**config.mk**
```make
export PLATFORM = ihp-sg13g2
export DESIGN_NAME = dbx_plane_serializer
export DESIGN_NICKNAME = d
export VERILOG_FILES = /design/src/rtl/ebpc_pkg.sv /design/src/rtl/dbx_plane_serializer.sv
export SDC_FILE = /design/constraint.sdc
export NUM_CORES = 1
export LEC_CHECK = 0
export ABC_AREA = 1
export BUFFER_PORTS_ARGS = -buffer_cell sg13g2_buf_4
export CAP_MARGIN = 10
export CORE_MARGIN = 17
export CORE_UTILIZATION = 52
export DETAILED_ROUTE_END_ITERATION = 8
export GPL_ROUTABILITY_DRIVEN = 0
export PLACE_DENSITY = 0.77
export SETUP_SLACK_MARGIN = 0.05
export SLEW_MARGIN = 30
export SYNTH_ARGS = -nofsm -noshare
export SYNTH_HDL_FRONTEND = slang
export SYNTH_SLANG_ARGS = --single-unit
```
**constraint.sdc**
```tcl
create_clock -name clk_i -period 6.3 [get_ports clk_i]
set_clock_uncertainty 0.1 [all_clocks]
set_input_delay 1.26 -clock clk_i [delete_from_list [all_inputs] [get_ports clk_i]]
set_output_delay 1.26 -clock clk_i [all_outputs]
set_load 0.005 [all_outputs]
```
**src/rtl/ebpc_pkg.sv**
```systemverilog
// Shared types and constants for the EBPC bit-plane path: block geometry,
// the delta bit-plane block handed between stages, and the serialized beat.
package ebpc_pkg;

  localparam int DATA_W      = 8;
  localparam int BLOCK_SIZE  = 8;
  localparam int N_PLANES    = DATA_W + 1;
  localparam int PLANE_W     = BLOCK_SIZE - 1;
  localparam int PLANE_CNT_W = $clog2(N_PLANES);

  typedef logic [PLANE_W-1:0] plane_t;

  // dbp[0] is the MSB plane, dbp[DATA_W] the LSB plane.
  typedef struct packed {
    plane_t [N_PLANES-1:0] dbp;
    logic [DATA_W-1:0]     base;
    logic                  flush;
  } dbp_block_t;

  typedef struct packed {
    plane_t                 dbp;
    plane_t                 dbx;
    logic [PLANE_CNT_W-1:0] plane_idx;
    logic                   first;
    logic                   last;
    logic                   flush;
  } dbx_beat_t;

  typedef enum logic {
    ST_IDLE   = 1'b0,
    ST_STREAM = 1'b1
  } ser_state_e;

  // Plane 0 has no predecessor, so it passes through unchanged.
  function automatic plane_t dbx_of(input plane_t cur, input plane_t prev, input logic first);
    return first ? cur : (cur ^ prev);
  endfunction

endpackage

```
**src/rtl/dbx_plane_serializer.sv**
```systemverilog
// Emits a captured delta bit-plane block one plane per cycle, MSB plane first,
// alongside its DBX plane. Optional zero-run outputs under DBX_ZERO_RUN_EN.
module dbx_plane_serializer
  import ebpc_pkg::*;
(
  input  logic                   clk_i,
  input  logic                   rst_i,
  input  dbp_block_t             dbp_block_i,
  input  logic                   vld_i,
  output logic                   rdy_o,
  output logic [BLOCK_SIZE-2:0]  dbp_o,
  output logic [BLOCK_SIZE-2:0]  dbx_o,
  output logic [DATA_W-1:0]      base_o,
  output logic [PLANE_CNT_W-1:0] plane_idx_o,
  output logic                   first_o,
  output logic                   last_o,
  output logic                   flush_o,
  output logic                   vld_o,
  input  logic                   rdy_i,
  output logic                   idle_o
`ifdef DBX_ZERO_RUN_EN
  ,
  output logic                   dbx_zero_o,
  output logic [PLANE_CNT_W:0]   zero_run_o
`endif
);

  // Handshake: a transfer happens on a cycle where valid and ready are both high;
  // valid never waits on ready, and rdy_o looks at rdy_i only on the last beat.

  ser_state_e             state_q, state_d;
  dbp_block_t             blk_q;
  logic [PLANE_CNT_W-1:0] cnt_q, cnt_d;
  logic [PLANE_CNT_W-1:0] prev_idx;
  logic                   load;
  logic                   hs;
  logic                   last_beat;
  dbx_beat_t              beat;

  assign last_beat = (cnt_q == PLANE_CNT_W'(DATA_W));
  assign prev_idx  = cnt_q - 1'b1;

  always_comb begin
    state_d = state_q;
    cnt_d   = cnt_q;
    load    = 1'b0;
    hs      = 1'b0;
    rdy_o   = 1'b0;
    vld_o   = 1'b0;
    idle_o  = 1'b0;
    case (state_q)
      ST_IDLE: begin
        rdy_o  = 1'b1;
        idle_o = 1'b1;
        if (vld_i) begin
          load    = 1'b1;
          cnt_d   = '0;
          state_d = ST_STREAM;
        end
      end
      ST_STREAM: begin
        vld_o = 1'b1;
        if (rdy_i) begin
          hs = 1'b1;
          if (!last_beat) begin
            cnt_d = cnt_q + 1'b1;
          end else begin
            // Last beat frees the block register, so a waiting block loads with no bubble.
            rdy_o = 1'b1;
            cnt_d = '0;
            if (vld_i) begin
              load = 1'b1;
            end else begin
              state_d = ST_IDLE;
            end
          end
        end
      end
      default: begin
        state_d = ST_IDLE;
        cnt_d   = '0;
      end
    endcase
  end

  always_comb begin
    beat = '0;
    if (state_q == ST_STREAM) begin
      beat.dbp       = blk_q.dbp[cnt_q];
      beat.dbx       = dbx_of(blk_q.dbp[cnt_q], blk_q.dbp[prev_idx], cnt_q == '0);
      beat.plane_idx = cnt_q;
      beat.first     = (cnt_q == '0);
      beat.last      = last_beat;
      beat.flush     = blk_q.flush & last_beat;
    end
  end

  assign dbp_o       = beat.dbp;
  assign dbx_o       = beat.dbx;
  assign plane_idx_o = beat.plane_idx;
  assign first_o     = beat.first;
  assign last_o      = beat.last;
  assign flush_o     = beat.flush;
  assign base_o      = (state_q == ST_STREAM) ? blk_q.base : '0;

  always_ff @(posedge clk_i or posedge rst_i) begin
    if (rst_i) begin
      state_q <= ST_IDLE;
      blk_q   <= '0;
      cnt_q   <= '0;
    end else begin
      state_q <= state_d;
      cnt_q   <= cnt_d;
      if (load) begin
        blk_q <= dbp_block_i;
      end
    end
  end

`ifdef DBX_ZERO_RUN_EN
  logic [PLANE_CNT_W:0] zero_run_q;

  // Counts all-zero DBX planes already sent in this block; any non-zero plane restarts it.
  always_ff @(posedge clk_i or posedge rst_i) begin
    if (rst_i) begin
      zero_run_q <= '0;
    end else if (load || (hs && last_beat)) begin
      zero_run_q <= '0;
    end else if (hs) begin
      zero_run_q <= (beat.dbx == '0) ? zero_run_q + 1'b1 : '0;
    end
  end

  assign dbx_zero_o = (dbx_o == '0);
  assign zero_run_o = zero_run_q;
`endif

endmodule

```
Yosys cells after proc, flatten, opt, wreduce, memory -nomap -nowiden
Index checks and enable logic that the tools add are counted.
{"block": "classes", "mul": 0, "n_bitwise": 3, "mux": 23, "order_cmp": 2, "n_shift": 0, "n_eq_ne": 3, "add_sub_neg": 2, "reduce_logical": 2, "div": 0}
{"cell": "7-bit binary-select mux with 4-bit select", "n": 2}
{"cell": "21-bit two-way mux", "n": 1}
{"cell": "7-bit two-way mux", "n": 3}
{"cell": "4-bit two-way mux", "n": 3}
{"cell": "4-bit by 5-bit less-than comparator with 1-bit output (second input constant)", "n": 2}
{"cell": "1-bit two-way mux", "n": 9}
{"cell": "8-bit two-way mux", "n": 1}
{"cell": "4-bit one-hot mux with 2 select lines", "n": 1}
{"cell": "7-bit bitwise XOR", "n": 1}
{"cell": "1-bit one-hot mux with 2 select lines", "n": 3}
{"cell": "4-bit by 1-bit adder with 4-bit output (second input constant)", "n": 1}
{"cell": "4-bit equality test (second input constant)", "n": 1}
{"cell": "4-bit zero test", "n": 1}
{"cell": "2-bit != test (second input constant)", "n": 2}
{"cell": "4-bit by 1-bit subtractor with 4-bit output (second input constant)", "n": 1}
{"cell": "2-bit AND reduction", "n": 1}
{"cell": "1-bit AND", "n": 1}
{"cell": "1-bit NOT", "n": 1}
{"block": "word_totals", "latchBits": 0, "out_inout_bits": 32, "rom_bits": 0, "mem_count": 0, "ramBits": 0, "input_bits": 76, "ff_bits": 77}

Longest topological paths before layout
Gate-level depths: netlist of run 1.
{"block": "depth", "depth_word": 6, "mapped_depth": 13, "mapped_depth_nobuf": 11}

Least setup slack after synthesis of run 1
OpenSTA, ideal clock, no wires.
{"block": "synth_timing", "path_kind": "input-to-output", "from": "input rdy_i", "to": "output rdy_o", "t_required_ps": 4940, "path_buffers": 0, "cell_stages": 1, "setup_slack_ps": 3546, "t_arrival_ps": 1394, "path_cell_list": "a21o_2"}
{"block": "synth_via", "elab_chain_cells": 2}
{"item": "start, declared", "line": "dbx_plane_serializer.sv:19", "text": "input logic rdy_i,"}
{"item": "1-bit two-way mux", "line": "dbx_plane_serializer.sv:63", "text": "if (rdy_i) begin"}
{"item": "1-bit one-hot mux with 2 select lines", "line": "dbx_plane_serializer.sv:51", "text": "case (state_q)"}
{"item": "end, declared", "line": "dbx_plane_serializer.sv:10", "text": "output logic rdy_o,"}
Every way passes these cells.

Worst setup path in the final report of run 1
{"block": "layout_timing", "from": "register cnt_q[1]", "to": "output dbx_o[3]"}
{"block": "layout_via", "elab_chain_cells": 6, "elab_cells_between_ends": 9, "classes_between": "add/sub: 1; mux: 6; bitwise: 1; reduce/logical: 1"}
{"item": "start, declared", "line": "dbx_plane_serializer.sv:33", "text": "logic [PLANE_CNT_W-1:0] cnt_q, cnt_d;"}
{"item": "start signal, assigned", "line": "dbx_plane_serializer.sv:113", "text": "cnt_q <= cnt_d;"}
{"item": "4-bit by 1-bit subtractor with 4-bit output", "line": "dbx_plane_serializer.sv:41", "text": "assign prev_idx = cnt_q - 1'b1;"}
{"item": "7-bit binary-select mux with 4-bit select", "line": "dbx_plane_serializer.sv:90", "text": "beat.dbx = dbx_of(blk_q.dbp[cnt_q], blk_q.dbp[prev_idx], cnt_q == '0);"}
{"item": "7-bit two-way mux (not written as such)", "line": "dbx_plane_serializer.sv:90"}
{"item": "7-bit bitwise XOR", "line": "ebpc_pkg.sv:36", "text": "return first ? cur : (cur ^ prev);"}
{"item": "7-bit two-way mux (*)", "line": "ebpc_pkg.sv:36"}
{"item": "21-bit two-way mux (*)", "line": "dbx_plane_serializer.sv:88", "text": "if (state_q == ST_STREAM) begin"}
{"item": "end, declared", "line": "dbx_plane_serializer.sv:12", "text": "output logic [BLOCK_SIZE-2:0] dbx_o,"}
Mark *: on every way between the ends. The rest lies on a longest branch, timed or not. The select of a mux whose other input is x is not followed.

==> metrics.txt, run 1 <==
outcome finished, violations left; failing checks fanout limit; number of fill cells between 800 and 900; Clk pwr share 13.2%; ANT cells 0; Final #Nets 846; cts bufs inserted 17; worst skew pair latency 0.34 ns; via/cell ratio 5.944; port buffer count 107; DR WL/cell 24.93 um; Max Slew Vio Count 0; height of the die 162.7 um; share of cells above drive strength 1 about a fifth; # resized after CTS 0; Fin. Hold Viols 0; DIE WIDTH 162.7 um; Arr. time, crit path between 1.5 and 2 ns; Cell Area, Placed about 10000 um2; max-fanout violation count 1; DR WL Metal3 ~7.7 mm; clk sinks 77; DR iter-0 viols 279; DP HPWL ~16 mm; sequential power share 42.7%; Ys Warns 1; vias in the first global route around 4500; startpoint class of the critical path flop; post-synth cell types 26; Pre-Repair DR Iteration Count 5; number of antenna violations at the first check in global routing 0; setup TNS 0 ns; max cap viols 0; count leader, synth nand2_1; slew margin rel. roughly nine tenths; Post-Syn Area per Cell 13.82 um2; LEAKAGE 415.2 nW; P&R area growth vs syn 22.21%; Worst-path clk slew 0.04 ns; Achievable Freq 0.3062 GHz; type of the worst setup path reg2out; post-synthesis cell count 623; share of the synthesized area in the top cell type 43.81%; worst hold slack 0.2072 ns; Switching Share about a third; FF-to-FF End blk_q[14]$_DFFE_PP0P_; Post-Route WL just under 20 mm; biggest area consumer among synthesized cells dfrbpq_1; Cell Int Power 1.664 mW; register bit total from synthesis 77; largest net degree at the start of global routing 17; worst-path fanout max 8; Slew @ Worst Pin 0.2971 ns; PD cells approximately 240 nW/um2; Tcrit/Tclk final about half; postcts setup bufs 0; WL Metal2 between 10 and 15 mm; Initial Util 53.86%; site row count 33; Combinational Power Share 44.1%; Worst Hold Launch blk_q[69]$_DFFE_PP0P_; CTS Root Cell buf_4; register area 3772 um2; CTS max path bufs 2; crit end category output pin; worst r2r path cells 11; Synth Net Count 699; vias 4583; total power ~2.5 mW; Setup-failing EPs final 0; peak supply drop 0.003453 V; design area 10520 um2; top_reg_cell synth dfrbpq_1; RSZ-0062 raised after global routing no; global route total overflow 0; GR Util All Layers ~10%; Metal4 routed WL 1.333 mm; DRC viols 0; worst min path class reg2reg; DRT antenna net count 0; R2R setup slack 3.93 ns; Die Area between 20000 and 30000 um2; area used by multi-input combinational logic 4032 um2; top cells by count, synth 174 x nand2_1, 86 x nor2_1, 77 x dfrbpq_1, 62 x inv_1, 41 x a21oi_1; tapcell count 0; Post-CTS Hold Fix Bufs 0; Hold Path Sink blk_q[69]$_DFFE_PP0P_; Synth area leaders dfrbpq_1 44%, nand2_1 15%, mux2_1 8.0%, nor2_1 7.2%, a21oi_1 4.3%; core box area 15990 um2; worst hold stages 2; H-tree levels 4; Psw 0.8118 mW; worst r2r src cnt_q[1]$_DFFE_PP0P_; I/O Pins 108; post-layout util 65.83%; Req. time, crit path between 4 and 5 ns; first-pass GRT wire length between 30 and 40 mm; CTS tree built; fin crit period 3.266 ns; Seq/Total Area, Yosys 43.81%; Mapped Area 8611 um2
cell type report:
cell class	count	area share (%)
Multi-Input combinational cell	447	38.31
Timing Repair Buffer	164	18.69
Sequential cell	77	35.84
Clock inverter	3	0.1552
Clock buffer	17	3.724
Inverter	63	3.276
per-layer routing:
metal	track usage (%)	vias to the layer above	part of all wire, %
Metal1	-	2309	-
Metal2	26.57	2036	53
Metal3	14.55	230	40
Metal4	0.9514	8	6.9
Metal5	0	-	0.33
flip-flops by register name, summed over array words and instances (netlist names):
signal	cells
blk_q	72
cnt_q	4
state_q	1
critical path, stage by stage (launching register included):
cell and delay (ns):
dfrbpq_1 0.25, nor2_2 0.15, buf_1 0.21, nand2_2 0.12
xnor2_1 0.26, buf_1 0.18, nand3_1 0.11, nand2_1 0.06
nor2_1 0.04, nor2_1 0.08, buf_4 0.11
power by group through the flow:
stage / registers [mW] / logic (mW) / clock network [mW]
after floorplan: 1.02 / 0.699 / 0
final: 1.06 / 1.09 / 0.327
after detailed placement: 1.06 / 1.08 / 0
after CTS: 1.06 / 1.09 / 0.329
after global placement: 1.06 / 1.06 / 0
after global routing: 1.08 / 1.22 / 0.351
stage by stage:
stage / setup WS [ns] / std cells
after CTS: 3.027 / 771
after detailed placement: 3.382 / 751
after global routing: 2.812 / 771
after floorplan: 3.394 / 623
final: 3.034 / 771
after global placement: 3.388 / 751
worst max path at each step:
stage / cells after the start / slack [ns] / to / start
floorplan: 1 / 3.39 / blk_q[0]$_DFFE_PP0P_ / rst_i
global placement: 3 / 3.39 / rdy_o / rdy_i
detailed placement: 3 / 3.38 / rdy_o / rdy_i
CTS: 9 / 3.03 / dbx_o[5] / cnt_q[1]$_DFFE_PP0P_
global route: 10 / 2.81 / dbx_o[2] / cnt_q[1]$_DFFE_PP0P_
finish: 10 / 3.03 / dbx_o[3] / cnt_q[1]$_DFFE_PP0P_
cells by family (layout without fill, tap and decap cells):
| kind of cell | count (synthesis) | count (layout) | share of synthesized area, % |
|---|---|---|---|
| compound gates | 58 | 58 | 6.826 |
| mux | 38 | 38 | 8.007 |
| xor+xnor | 1 | 1 | 0.1686 |
| flops | 77 | 77 | 43.81 |
| buf+inv | 99 | 247 | 9.376 |
| simple gates | 350 | 350 | 31.82 |
cell usage in the layout (no fill, tap or decap):
cell type,n
buf_8,16
nor2b_1,13
o21ai_1,5
inv_1,65
nor3_1,8
mux2_1,38
nand2_1,174
inv_2,1
nand4_1,3
a22oi_1,1
nand3_1,40
dfrbpq_1,77
buf_4,108
nand2_2,1
a21o_2,1
a21oi_1,41
nor2_2,12
nor2_1,86
buf_1,57
xnor2_1,1
a21oi_2,10
nor3_2,1
and2_1,1
nand2b_1,11
Note: power is estimated with default switching activity, not from simulation.
==> inputs of run 2 (changes only) <==
--- a/config.mk
+++ b/config.mk
@@ -5,14 +5,14 @@
 export SDC_FILE = /design/constraint.sdc
 export NUM_CORES = 1
 export LEC_CHECK = 0
-export ABC_AREA = 1
+export ABC_AREA = 0
 export BUFFER_PORTS_ARGS = -buffer_cell sg13g2_buf_4
 export CAP_MARGIN = 10
 export CORE_MARGIN = 17
-export CORE_UTILIZATION = 52
+export CORE_UTILIZATION = 50
 export DETAILED_ROUTE_END_ITERATION = 8
 export GPL_ROUTABILITY_DRIVEN = 0
-export PLACE_DENSITY = 0.77
+export PLACE_DENSITY = 0.78
 export SETUP_SLACK_MARGIN = 0.05
 export SLEW_MARGIN = 30
 export SYNTH_ARGS = -nofsm -noshare
==> constraint.sdc (replaced) <==
create_clock -name clk_i -period 2.9 [get_ports clk_i]
set_clock_uncertainty 0.1 [all_clocks]
set_input_delay 0.58 -clock clk_i [delete_from_list [all_inputs] [get_ports clk_i]]
set_output_delay 0.58 -clock clk_i [all_outputs]
set_load 0.005 [all_outputs]
==> metrics.txt, run 2 <==
Slew @ Worst Pin 0.4474 ns (+0.1503 ns); DIE WIDTH 161.0 um (-1.0%); worst hold stages 2 (unchanged); Worst Hold Launch blk_q[48]$_DFFE_PP0P_; Cell Area, Placed 9482 um2 (-6.3%); biggest area consumer among synthesized cells dfrbpq_1; cts bufs inserted 17 (unchanged); max cap viols 0 (unchanged); Switching Share 28.22% (-4.6 points); core box area 15810 um2 (-1.1%); Metal4 routed WL 763 um (-43%); post-layout util 62.57% (-3.3 points); Die Area 25940 um2 (-2.0%); DRC viols 0 (unchanged); Cell Int Power 3.939 mW (+140%); tapcell count 0 (unchanged); top cells by count, synth 83 x mux2_1, 77 x dfrbpq_1, 33 x nand2b_1, 33 x o21ai_1, 22 x and2_1; postcts setup bufs 0 (unchanged); Hold Path Sink blk_q[48]$_DFFE_PP0P_; number of antenna violations at the first check in global routing 0 (unchanged); Combinational Power Share 42.9% (-1.2 points); vias in the first global route 3743 (-17%); Synth area leaders dfrbpq_1 47%, mux2_1 19%, nand2b_1 3.7%, o21ai_1 3.7%, a221oi_1 2.5%; GR Util All Layers 8.789% (-1.4 points); sequential power share 44.5% (+1.8 points); Ys Warns 1 (unchanged); worst-path fanout max 8 (unchanged); Pre-Repair DR Iteration Count 4 (-1); site row count 33 (unchanged); DR iter-0 viols 188 (-33%); H-tree levels 4 (unchanged); design area 9890 um2 (-6.0%); ANT cells 0 (unchanged); fin worst setup slack 0.2527 ns (-2.781 ns); Mapped Area 8070 um2 (-6.3%); post-synth cell types 29 (+12%); Psw 1.549 mW (+91%); startpoint class of the critical path flop; DR WL Metal3 6.569 mm (-15%); worst r2r src cnt_q[1]$_DFFE_PP0P_; worst r2r path cells 9 (-2); # resized after CTS 0 (unchanged); worst setup path startpoint cnt_q[0]$_DFFE_PP0P_; fin crit period between 2 and 3 ns; CTS Root Cell buf_4; DRT antenna net count 0 (unchanged); global route total overflow 0 (unchanged); Post-CTS Hold Fix Bufs 0 (unchanged); vias 3570 (-22%); PD cells 554.9 nW/um2 (+140%); top_reg_cell synth dfrbpq_1; post-synthesis cell count 415 (-33%); Synth Net Count 491 (-30%); Initial Util 51.06% (-2.8 points); Setup-failing EPs final 0 (unchanged); peak supply drop 0.008000 V (+130%); Largest Register blk_q; Post-Syn Area per Cell 19.45 um2 (+41%); Worst-path clk slew 0.03 ns (about the same); Placement Setup Slack 0.6159 ns (-2.767 ns); port buffer count 107 (unchanged); max-fanout violation count 1 (unchanged); share of cells above drive strength 1 23.67% (+4.2 points); DP HPWL 13.61 mm (-12%); Fin. Hold Viols 0 (unchanged); outcome finished, violations left; FF-to-FF End blk_q[42]$_DFFE_PP0P_; most frequent cells in the layout 108 x buf_4, 83 x mux2_1, 77 x dfrbpq_1; slew margin rel. 82.16% (-6.0 points); CTS max path bufs 2 (unchanged); worst skew pair latency 0.33 ns (about the same); crit end category output pin; Tcrit/Tclk final 91.29%; Seq/Total Area, Yosys 46.74% (+2.9 points); worst hold slack 0.2145 ns (+0.007311 ns); Achievable Freq about 0.38 GHz; register bit total from synthesis 77 (unchanged); RSZ-0062 raised after global routing no; Final #Nets 637 (-25%); commonest non-fill, non-tap cell in the layout buf_4; LEAKAGE 445.0 nW (+7.2%); via/cell ratio 6.352 (+6.9%); largest net degree at the start of global routing 17 (unchanged); Req. time, crit path 2.22 ns (-2.72 ns); Arr. time, crit path 1.97 ns (+0.06 ns); P&R area growth vs syn 22.55%; worst min path class reg2reg; WL Metal2 9.514 mm (-5.9%); R2R setup slack 0.75 ns (-3.18 ns); Max Slew Vio Count 0 (unchanged); failing checks fanout limit; max reg flops 72 (unchanged); max layer used Metal4; height of the die 161.0 um (-1.0%); clk sinks 77 (unchanged); biggest regs blk_q (72), cnt_q (4), state_q (1); first-pass GRT wire length 25.78 mm (-15%); DR WL/cell 29.98 um (+20%); CTS tree built; type of the worst setup path reg2out; setup TNS 0 ns (unchanged); Post-Route WL 16.85 mm (-12%); Clk pwr share 12.6% (-0.6 points); count leader, synth mux2_1; share of the synthesized area in the top cell type 46.74% (+2.9 points); I/O Pins 108 (unchanged)
-- run 2: through the flow --
step                cells  power (mW)
global route          562       5.805
finish                562       5.489
global placement      542       4.734
detailed placement    542       4.802
CTS                   562       5.512
floorplan             415       3.978
-- run 2: logic make-up after synthesis --
group                  synth area share [%]
AND/OR/NAND/NOR                       14.14
multiplexers                          21.02
flip-flops                            46.74
AO/OA/AOI/OAI                         9.260
buffers and inverters                 7.397
XOR/XNOR                              1.439
-- run 2: how the worst max path moves through the flow --
stage                           end  slack (ns)  cells past startpoint
3_5_place_dp               dbx_o[3]        0.62                     11
4_1_cts                    dbx_o[2]        0.25                     11
3_3_place_gp               dbx_o[2]        0.69                     11
6_report                   dbx_o[3]        0.25                     11
5_1_grt                    dbx_o[2]         0.1                     11
2_1_floorplan  blk_q[0]$_DFFE_PP0P_        0.67                      1
-- run 2: per-layer routing --
| metal | global-route usage, % | up-vias |
|---|---|---|
| Metal1 | - | 1815 |
| Metal2 | 23.78 | 1643 |
| Metal3 | 12.38 | 112 |
| Metal4 | 0.4009 | 0 |
| Metal5 | 0 | - |
-- run 2: layout make-up --
cell class	instances	area [um2]
fill	788	5917
clock buffer	17	391.9
clock inverter	3	16.33
inverter	11	59.88
sequential	77	3772
multi-input combinational	293	3701
timing repair buffer	161	1949
-- run 2: power groups by stage --
| stage | Combinational, mW | Clock [mW] | Sequential (mW) |
|---|---|---|---|
| final | 2.35 | 0.694 | 2.44 |
| after global routing | 2.56 | 0.755 | 2.49 |
| after CTS | 2.36 | 0.708 | 2.44 |
| after detailed placement | 2.34 | 0 | 2.46 |
| after global placement | 2.29 | 0 | 2.45 |
| after floorplan | 1.66 | 0 | 2.32 |
-- run 2: critical path, stage by stage (launching register included) --
cell and delay, ns:
dfrbpq_1 0.22, buf_1 0.14, buf_1 0.16, buf_1 0.18
buf_1 0.22, mux2_1 0.21, nor2_1 0.07, nor4_1 0.05
a21o_1 0.13, xnor2_1 0.10, nor2_1 0.06, buf_4 0.10
==> inputs of run 3 (changes only) <==
--- a/config.mk
+++ b/config.mk
@@ -9,10 +9,9 @@
 export BUFFER_PORTS_ARGS = -buffer_cell sg13g2_buf_4
 export CAP_MARGIN = 10
 export CORE_MARGIN = 17
-export CORE_UTILIZATION = 50
+export CORE_UTILIZATION = 33
 export DETAILED_ROUTE_END_ITERATION = 8
 export GPL_ROUTABILITY_DRIVEN = 0
-export PLACE_DENSITY = 0.78
 export SETUP_SLACK_MARGIN = 0.05
 export SLEW_MARGIN = 30
 export SYNTH_ARGS = -nofsm -noshare
==> metrics.txt, run 3 (synthesis results as in run 2) <==
outcome finished, violations left; failing checks fanout limit; first-pass GRT wire length 27.43 mm (+6.4%); Post-CTS Hold Fix Bufs 0 (unchanged); design area 10270 um2 (+3.8%); setup TNS 0 ns (unchanged); max reg flops 72 (unchanged); sequential power share 40.7% (-3.8 points); Pre-Repair DR Iteration Count 4 (unchanged); height of the die 190.4 um (+18%); postcts setup bufs 0 (unchanged); Cell Area, Placed 9504 um2 (+0.23%); worst hold slack 0.2165 ns (+0.002079 ns); H-tree levels 4 (unchanged); startpoint class of the critical path flop; DRC viols 0 (unchanged); type of the worst setup path reg2out; DRT antenna net count 0 (unchanged); Post-Route WL 17.99 mm (+6.8%); Switching Share 27.40% (-0.81 points); fin worst setup slack 0.3529 ns (+0.1003 ns); Psw 1.643 mW (+6.1%); CTS tree built; Die Area 36250 um2 (+40%); Tcrit/Tclk final 87.83% (-3.5 points); Largest Register blk_q; Achievable Freq 0.3926 GHz (+3.9%); via/cell ratio 6.306 (-0.73%); Slew @ Worst Pin 0.4198 ns (-0.02763 ns); family with the most delay on the worst path buffers and inverters; Cell Int Power 4.351 mW (+10%); max-fanout violation count 1 (unchanged); # resized after CTS 0 (unchanged); DR iter-0 viols 323 (+72%); tapcell count 0 (unchanged); commonest non-fill, non-tap cell in the layout buf_4; port buffer count 107 (unchanged); Initial Util 34.22% (-17 points); largest net degree at the start of global routing 17 (unchanged); PD cells 583.8 nW/um2 (+5.2%); number of antenna violations at the first check in global routing 0 (unchanged); Placement Setup Slack 0.6637 ns (+0.04788 ns); crit end category output pin; DR WL/cell 31.84 um (+6.2%); Clk pwr share 19.7% (+7.1 points); Largest stage delay, worst path 0.22 ns (about the same); core box area 23590 um2 (+49%); worst r2r path cells 10 (+1); biggest regs blk_q (72), cnt_q (4), state_q (1); RSZ-0062 raised after global routing no; share of cells above drive strength 1 23.54% (-0.13 points); most frequent cells in the layout 107 x buf_4, 83 x mux2_1, 77 x dfrbpq_1; I/O Pins 108 (unchanged); vias 3563 (-0.20%); worst hold stages 1 (-1); Final #Nets 640 (+0.47%); worst min path class reg2reg; Combinational Power Share 39.6% (-3.3 points); CTS max path bufs 2 (unchanged); worst-path fanout max 8 (unchanged); Post-Place Cells 545 (+0.55%); Worst-path clk slew 0.03 ns (about the same); ANT cells 0 (unchanged); Fin. Hold Viols 0 (unchanged); LEAKAGE 909.7 nW (+100%); fin crit period 2.547 ns (-0.1003 ns); GR Util All Layers 6.808% (-2.0 points); global route total overflow 0 (unchanged); site row count 40 (+21%); peak supply drop 0.009003 V (+13%); DP HPWL 14.64 mm (+7.6%); Arr. time, crit path 1.87 ns (-0.10 ns); Req. time, crit path 2.22 ns (about the same); worst path cell trace buf_1 > buf_1 > buf_1 > nand2b_1 > nand3b_1 > a221oi_1 > o21ai_1 > xor2_1 > nor2_1 > buf_4; cts bufs inserted 17 (unchanged); P&R area growth vs syn 27.25%; Crit path top cell by count buf_1; worst path buffer plus inverter count 4 (-1); CP Depth 10 (-1); max cap viols 0 (unchanged); vias in the first global route 3830 (+2.3%); DIE WIDTH 190.4 um (+18%); Slowest-stage cell, CP dfrbpq_1; CTS Root Cell buf_8; clk sinks 77 (unchanged); Max Slew Vio Count 0 (unchanged); Non-Filler Instances 565 (+0.53%); Setup-failing EPs final 0 (unchanged); worst skew pair latency 0.29 ns (-0.04 ns); slew margin rel. 83.26% (+1.1 points)
run 3: cell types whose count changed in the layout (fill, tap and decap cells not counted), sizes merged:
cell  previous run  this run
buf            178       181
run 3: metrics by stage:
stage | total power [mW] | utilization [%]
after floorplan | 3.978 | -
after global placement | 4.777 | 40.29
after detailed placement | 4.828 | 40.29
after CTS | 6.036 | 43.54
after global routing | 6.319 | 43.54
final | 5.995 | 43.54
run 3: area by class of cell:
class                   instances  area (um2)
flip-flops and latches         77        3772
fillers                      1411       13320
clock buffers                  17       749.3
inverters                      11       59.88
clock inverters                 3       16.33
repair buffers                164        1970
multi-input cells             293        3701
run 3: final timing paths:
path	start	to	slack (ns)
max in group asynchronous	rst_i	blk_q[59]$_DFFE_PP0P_	1.52
worst max register to register	cnt_q[0]$_DFFE_PP0P_	blk_q[62]$_DFFE_PP0P_	0.78
min in group asynchronous	rst_i	blk_q[71]$_DFFE_PP0P_	0.53
worst min-delay path	blk_q[7]$_DFFE_PP0P_	blk_q[7]$_DFFE_PP0P_	0.22
worst min register to register	blk_q[7]$_DFFE_PP0P_	blk_q[7]$_DFFE_PP0P_	0.22
worst max-delay path	cnt_q[1]$_DFFE_PP0P_	dbx_o[4]	0.35
run 3: power by group through the flow:
stage | combinational [mW] | sequential, mW | clock (mW)
after floorplan | 1.66 | 2.32 | 0
after global placement | 2.33 | 2.44 | 0
after detailed placement | 2.37 | 2.46 | 0
after CTS | 2.39 | 2.45 | 1.20
after global routing | 2.58 | 2.50 | 1.24
final | 2.38 | 2.44 | 1.18
run 3: routing by layer:
layer	wire length (um)	part of all wire, %	global-route usage (%)	vias to the layer above
Metal1	-	-	-	1822
Metal2	9540	53	17.50	1599
Metal3	7503	42	10.32	142
Metal4	947	5.3	0.2329	0
Metal5	0	0	0	-
